[config.mk]
export PLATFORM = asap7
export DESIGN_NAME = pingpong_reorder_buffer
export DESIGN_NICKNAME = d
export VERILOG_FILES = /design/src/rtl/pingpong_reorder_buffer.sv
export SDC_FILE = /design/constraint.sdc
export NUM_CORES = 1
export LEC_CHECK = 0
export ABC_AREA = 1
export ABC_CLOCK_PERIOD_IN_PS = 631
export BUFFER_PORTS_ARGS = -buffer_cell BUFx2_ASAP7_75t_R
export CAP_MARGIN = 15
export CORE_AREA = 1 1 57.5 57.7
export CORNER = TC
export CTS_BUF_LIST = BUFx2_ASAP7_75t_R BUFx4_ASAP7_75t_R BUFx8_ASAP7_75t_R
export DETAILED_ROUTE_END_ITERATION = 8
export DIE_AREA = 0 0 58.5 58.7
export SYNTH_ARGS = -nofsm -noshare
export SYNTH_HDL_FRONTEND = slang
export SYNTH_SLANG_ARGS = --single-unit
[constraint.sdc]
# times in ps, capacitances in fF
create_clock -name clk -period 631 [get_ports clk]
set_input_delay 31.55 -clock clk [delete_from_list [all_inputs] [get_ports clk]]
set_output_delay 31.55 -clock clk [all_outputs]
set_load 1 [all_outputs]
[src/rtl/pingpong_reorder_buffer.sv]
// Ping-pong reorder buffer: two N-word banks undo the bit-reversed order of a radix-2 FFT.
// Optional natural-order write mode is enabled by defining PPB_NATURAL_MODE_EN.
module pingpong_reorder_buffer #(
  parameter int WORD_LEN = 11,
  parameter int LOG2N    = 5
) (
  input  logic                  clk,
  input  logic                  i_rst,
`ifdef PPB_NATURAL_MODE_EN
  input  logic                  i_mode,
`endif
  input  logic                  in_valid,
  output logic                  in_ready,
  input  logic [2*WORD_LEN-1:0] MemInUp,
  input  logic [2*WORD_LEN-1:0] MemInDown,
  output logic                  out_valid,
  input  logic                  out_ready,
  output logic [2*WORD_LEN-1:0] MemOut,
  output logic [LOG2N-1:0]      out_index,
  output logic                  out_last
);

  localparam int N  = 1 << LOG2N;
  localparam int SW = 2 * WORD_LEN;

  logic [SW-1:0]    mem [2][N];
  logic [1:0]       full;
  logic [1:0]       full_nxt;
  logic             wr_bank;
  logic             rd_bank;
  logic [LOG2N-2:0] wr_cnt;
  logic [LOG2N-1:0] rd_cnt;
  logic             wr_acc;
  logic             rd_acc;
  logic             wr_wrap;
  logic             rd_wrap;
  logic [LOG2N-1:0] addr_up;
  logic [LOG2N-1:0] addr_dn;

  function automatic logic [LOG2N-1:0] bitrev(input logic [LOG2N-1:0] a);
    logic [LOG2N-1:0] r;
    for (int i = 0; i < LOG2N; i++) begin
      r[i] = a[LOG2N-1-i];
    end
    return r;
  endfunction

  assign in_ready  = !full[wr_bank];
  assign out_valid = full[rd_bank];
  assign MemOut    = mem[rd_bank][rd_cnt];
  assign out_index = rd_cnt;
  assign out_last  = out_valid && (rd_cnt == {LOG2N{1'b1}});

  assign wr_acc  = in_valid && in_ready;
  assign rd_acc  = out_valid && out_ready;
  assign wr_wrap = wr_acc && (wr_cnt == {(LOG2N-1){1'b1}});
  assign rd_wrap = rd_acc && (rd_cnt == {LOG2N{1'b1}});

`ifdef PPB_NATURAL_MODE_EN
  logic [1:0] mode_q;
  logic       wr_mode;

  // The first beat of a frame uses i_mode directly; later beats use the latched value.
  assign wr_mode = (wr_cnt == '0) ? i_mode : mode_q[wr_bank];

  always_ff @(posedge clk) begin
    if (i_rst) begin
      mode_q <= 2'b00;
    end else if (wr_acc && (wr_cnt == '0)) begin
      mode_q[wr_bank] <= i_mode;
    end
  end

  always_comb begin
    addr_up = bitrev({wr_cnt, 1'b0});
    addr_dn = bitrev({wr_cnt, 1'b1});
    if (wr_mode) begin
      addr_up = {wr_cnt, 1'b0};
      addr_dn = {wr_cnt, 1'b1};
    end
  end
`else
  always_comb begin
    addr_up = bitrev({wr_cnt, 1'b0});
    addr_dn = bitrev({wr_cnt, 1'b1});
  end
`endif

  // Set and clear always target opposite banks, so both may take effect together.
  always_comb begin
    full_nxt = full;
    if (wr_wrap) full_nxt[wr_bank] = 1'b1;
    if (rd_wrap) full_nxt[rd_bank] = 1'b0;
  end

  always_ff @(posedge clk) begin
    if (i_rst) begin
      full    <= 2'b00;
      wr_bank <= 1'b0;
      rd_bank <= 1'b0;
      wr_cnt  <= '0;
      rd_cnt  <= '0;
    end else begin
      full <= full_nxt;
      if (wr_acc) begin
        wr_cnt <= wr_cnt + 1'b1;
        if (wr_wrap) wr_bank <= !wr_bank;
      end
      if (rd_acc) begin
        rd_cnt <= rd_cnt + 1'b1;
        if (rd_wrap) rd_bank <= !rd_bank;
      end
    end
  end

  // Sample storage is never reset; stale contents are hidden behind out_valid.
  always_ff @(posedge clk) begin
    if (wr_acc) begin
      mem[wr_bank][addr_up] <= MemInUp;
      mem[wr_bank][addr_dn] <= MemInDown;
    end
  end

endmodule

# --- After elaboration in Yosys (flattened, before gate mapping) ---
# Memories as Yosys holds them, arrays and structs flattened. A register that Yosys moved wholly into a read port is not among the register bits.
# Index checks and enable logic that the tools add are counted.
classes:
  n_addsub: 2
  order_cmp: 9
  n_eq_ne: 2
  mux: 726
  n_bitwise: 710
  n_reduce_logical: 14
ops:
  columns: ["operator", "count"]
  rows:
  - ["$mux W704", 2]
  - ["$mux W1", 713]
  - ["$or A1 B1 Y1", 704]
  - ["$demux W22 S5", 2]
  - ["$bmux W22 S5", 1]
  - ["$mux W22", 4]
  - ["$ge A6 B6 Y1 const B", 3]
  - ["$lt A6 B1 Y1 const B", 2]
  - ["$not A5 Y6", 2]
  - ["$logic_and A1 B1 Y1", 9]
  - ["$not A4 Y6", 1]
  - ["$add A5 B1 Y5 const B", 1]
  - ["$eq A5 B5 Y1 const B", 1]
  - ["$add A4 B1 Y4 const B", 1]
  - ["$eq A4 B4 Y1 const B", 1]
  - ["$lt A1 B2 Y1 const B", 2]
  - ["$mux W2", 2]
  - ["$reduce_and A2 Y1", 2]
  - ["$logic_not A1 Y1", 3]
  - ["$and A2 B2 Y2", 1]
  - ["$demux W1 S1", 2]
  - ["$ge A1 B1 Y1 const B", 2]
  - ["$not A2 Y2", 1]
  - ["$or A2 B2 Y2", 1]
word_totals:
  register_bits: 13
  ram_bits: 1408
  out_inout_bits: 30
  mem_count: 1
mem_list:
  columns: ["memory", "depth", "word_bits", "rd", "rd_clocked_by_memory_dff", "write_ports", "line", "rtl"]
  rows:
  - ["mem", 2, 704, 1, 1, 1, "26", "logic [SW-1:0] mem [2][N];"]

# --- Longest topological paths before layout ---
logic_depth:
  depth_word: 8
  ltp_mapped: 12

# --- Least setup slack after synthesis ---
# No wires, ideal clock.
synth_timing:
  kind: "reg2out"
  startpoint: "register rd_cnt[1], in the netlist out_index[1]"
  endpoint: "output MemOut[0]"
  arrival_time_ps: 281.6
  setup_slack_ps: 317.9
  stages_incl_launch_ff: 12
  path_buffers: 4
  path_cell_list: "DFFHQNx1 BUFx6f NOR2x1 BUFx3 BUFx2 BUFx4f OAI21x1 OAI21x1 NOR2x1 AOI21x1 AOI22x1 OAI21x1"
synth_via:
  elab_chain_len: 4
synth_rtl:
  columns: ["item", "line", "rtl"]
  rows:
  - ["start, declared", "32", "logic [LOG2N-1:0] rd_cnt;"]
  - ["start signal, assigned", "110", "rd_cnt <= rd_cnt + 1'b1;"]
  - ["$not A5 Y6 (not written as such)", "50", "assign MemOut = mem[rd_bank][rd_cnt];"]
  - ["$bmux W22 S5", "50", null]
  - ["$mux W22 (not written as such) (2 in series)", "50", null]
  - ["end, declared", "18", "output logic [2*WORD_LEN-1:0] MemOut,"]
# No other way between the ends. The select of a mux whose other input is x is not followed.

==> flow_summary.json <==
{
  "final_cells": 8993,
  "synth_top_cell_by_area": "DFFHQNx1",
  "ys_ff_latch": 1422,
  "required_ps": 599,
  "numCtsBuffers": 175,
  "synth_area_um2": 1110,
  "dr.pass1.iters": 7,
  "vias": 78920,
  "setup_violations": 0,
  "cp-end-kind": "primary output",
  "yosysWarnings": 1,
  "portBuffers": 77,
  "vias_per_cell": 8.776,
  "yosysUniqueCellTypes": 29,
  "antenna_cells": 0,
  "final_net_count": 8311,
  "gp_congestion": 0.5675,
  "fin_crit_sh_pct": 95.91,
  "rsz0062_at_grt": "no",
  "htree_levels": 4,
  "finalHoldViolations": 0,
  "grt.m3_usage_pct": 24.63,
  "die_area_um2": 3434,
  "path_class": "flop to primary output",
  "track_usage_pct": 10.90,
  "crit_fanout": 153,
  "clk_latency_ps": 125,
  "leakage_nw": 1054,
  "fmax_ghz": 1.652,
  "slew_viol_final": 43,
  "final_common_cell": "AOI21x1",
  "vdd_ir_drop_max_uv": 1951,
  "cap_violations": 0,
  "first_global_vias": 68820,
  "status": "finished, violations left",
  "drtAntennaViolNets": 0,
  "routedWlPerCell_um": 3.551,
  "min_period_ps": 605.2,
  "place_inst": 8659,
  "power_density_nw_per_um2": 5334,
  "synth_area_per_cell_um2": 0.1285,
  "startpoint_type": "flop",
  "syn2layout_area_growth_pct": 2.124,
  "drcViolationCount": 0,
  "grt_first_pass_wirelength_um": 45100,
  "dpl.hpwl_um": 17700,
  "synth_top_area_share_pct": 37.37,
  "syn_nets": 8680,
  "slew_headroom_pct": -8.462,
  "min_from": "MemInUp[11]",
  "clkSinkCount": 1422,
  "finalSetupTns_ps": 0,
  "grt_max_degree": 154,
  "yosysSeqAreaShare_pct": 37.37,
  "cts_root_buffer": "BUFx8",
  "arrival_ps": 574,
  "syn-instance-count": 8632,
  "fp.dieW_um": 58.50,
  "std_cell_rows": 209,
  "core_um2": 3184,
  "finClkSkew_ps": 9.644,
  "drt-total-wl_um": 31940,
  "cts.clk_slew.worst_paths_ps": 16,
  "grt_overflow": 0,
  "final_cell_mix": "AOI21x1, DFFHQNx1, OAI21x1, INVx1, AO21x1",
  "tightest_slew_ps": 347.1,
  "r2r-start": "wr_bank$_SDFFE_PP0P_",
  "cts_tree": "built",
  "grt_busiest_layer": "M3",
  "final_core_util_pct": 35.59,
  "ys_top_cells_by_area": "DFFHQNx1, AOI21x1, OAI21x1",
  "clockBufferDepth": 4,
  "initial_core_util_pct": 34.85,
  "die_h_um": 58.70,
  "drive_above_1_share_pct": 14.36,
  "grtUsagem4_pct": 1.953,
  "drtIter0Drc": 1223,
  "grtUsagem2_pct": 24.19,
  "io_pins": 78,
  "violations": "slew limit",
  "hold_class": "input port to flop"
}
-- critical path, cell delays in order (launching register included) --
cell      delay (ps)
DFFHQNx3          71
BUFx3             34
BUFx10            45
AND2x2            64
AOI211x1          20
OAI21x1           17
NAND2x1           28
AOI22x1           16
OAI21x1           29
BUFx2             36
-- cells by family (layout without fill, tap and decap cells) --
group | after synthesis | count (layout) | share of synthesized area (%)
flops | 1422 | 1422 | 37.37
compound gates | 3835 | 3835 | 39.89
simple gates | 1587 | 1587 | 12.73
buf+inv | 1788 | 1520 | 10.01
-- cell usage after synthesis --
cell type / count
AND3x1: 27
AOI22x1: 24
AOI211x1: 246
AOI21x1: 1680
OR2x2: 1
BUFx3: 148
BUFx6f: 33
INVx2: 5
INVx1: 912
AND4x1: 9
BUFx4: 10
BUFx5: 4
BUFx4f: 50
AND3x2: 1
NAND2x1: 617
OA211x2: 1
BUFx12f: 1
NOR2x2: 1
AND3x4: 5
DFFHQNx1: 1422
NOR2x1: 375
OR3x1: 47
AND2x2: 479
OAI21x1: 1189
NAND3x1: 11
OA21x2: 36
AO21x1: 659
NAND2x2: 14
BUFx2: 625
-- power by group --
part | total, mW | internal [mW] | switching, mW
sequential | 3.00 | 2.93 | 0.0702
clock | 2.20 | 1.23 | 0.977
combinational | 0.843 | 0.349 | 0.493
-- final cells by class --
class	count	area [µm²]
fill	14450	2051
clock inverter	6	0.7290
inverter	917	41.61
tap	629	18.34
clock buffer	272	41.36
multi-input combinational	5422	583.9
sequential	1422	414.8
timing repair buffer	325	32.43
-- timing repair --
| action | CTS | global route |
|---|---|---|
| hold buffers | 45 | 0 |
| resized for setup | 8 | 6 |
| setup buffers | 1 | 10 |
| hold endpoints to repair | 687 | 0 |
| setup endpoints to repair | 21 | 20 |
-- metal layers --
metal  wire (µm)  share of wire [%]
M5           693                2.2
M2         11410                 36
M7             0                  0
M3         16880                 53
M6             1             0.0031
M4          2941                9.2
-- through the flow --
stage               area, µm²  hold slack [ps]  power, mW  setup WS [ps]
floorplan                1110            27.24      3.826          317.9
global placement         1086            62.33      3.911          90.14
detailed placement       1086            62.84      3.923          86.72
CTS                      1132         0.002220      6.055          1.980
global route             1133            4.132      6.191          13.33
finish                   1133            7.963      6.045          25.78
-- flip-flops by register name (all words and copies together) (netlist names), named ones only --
register,flops
wr_cnt,4
full,2
mem,1408
wr_bank,1
rd_bank,1
out_index,5
-- final timing paths --
| kind | slack (ps) | cells past startpoint | endpoint |
|---|---|---|---|
| min reg2reg | 63 | 2 | mem[0][278]$_DFFE_PP_ |
| max reg2reg | 50 | 9 | full[1]$_SDFF_PP0_ |
| max | 26 | 9 | MemOut[19] |
| min | 8 | 3 | mem[0][561]$_DFFE_PP_ |
No activity file was read; power rests on OpenSTA's default activity.
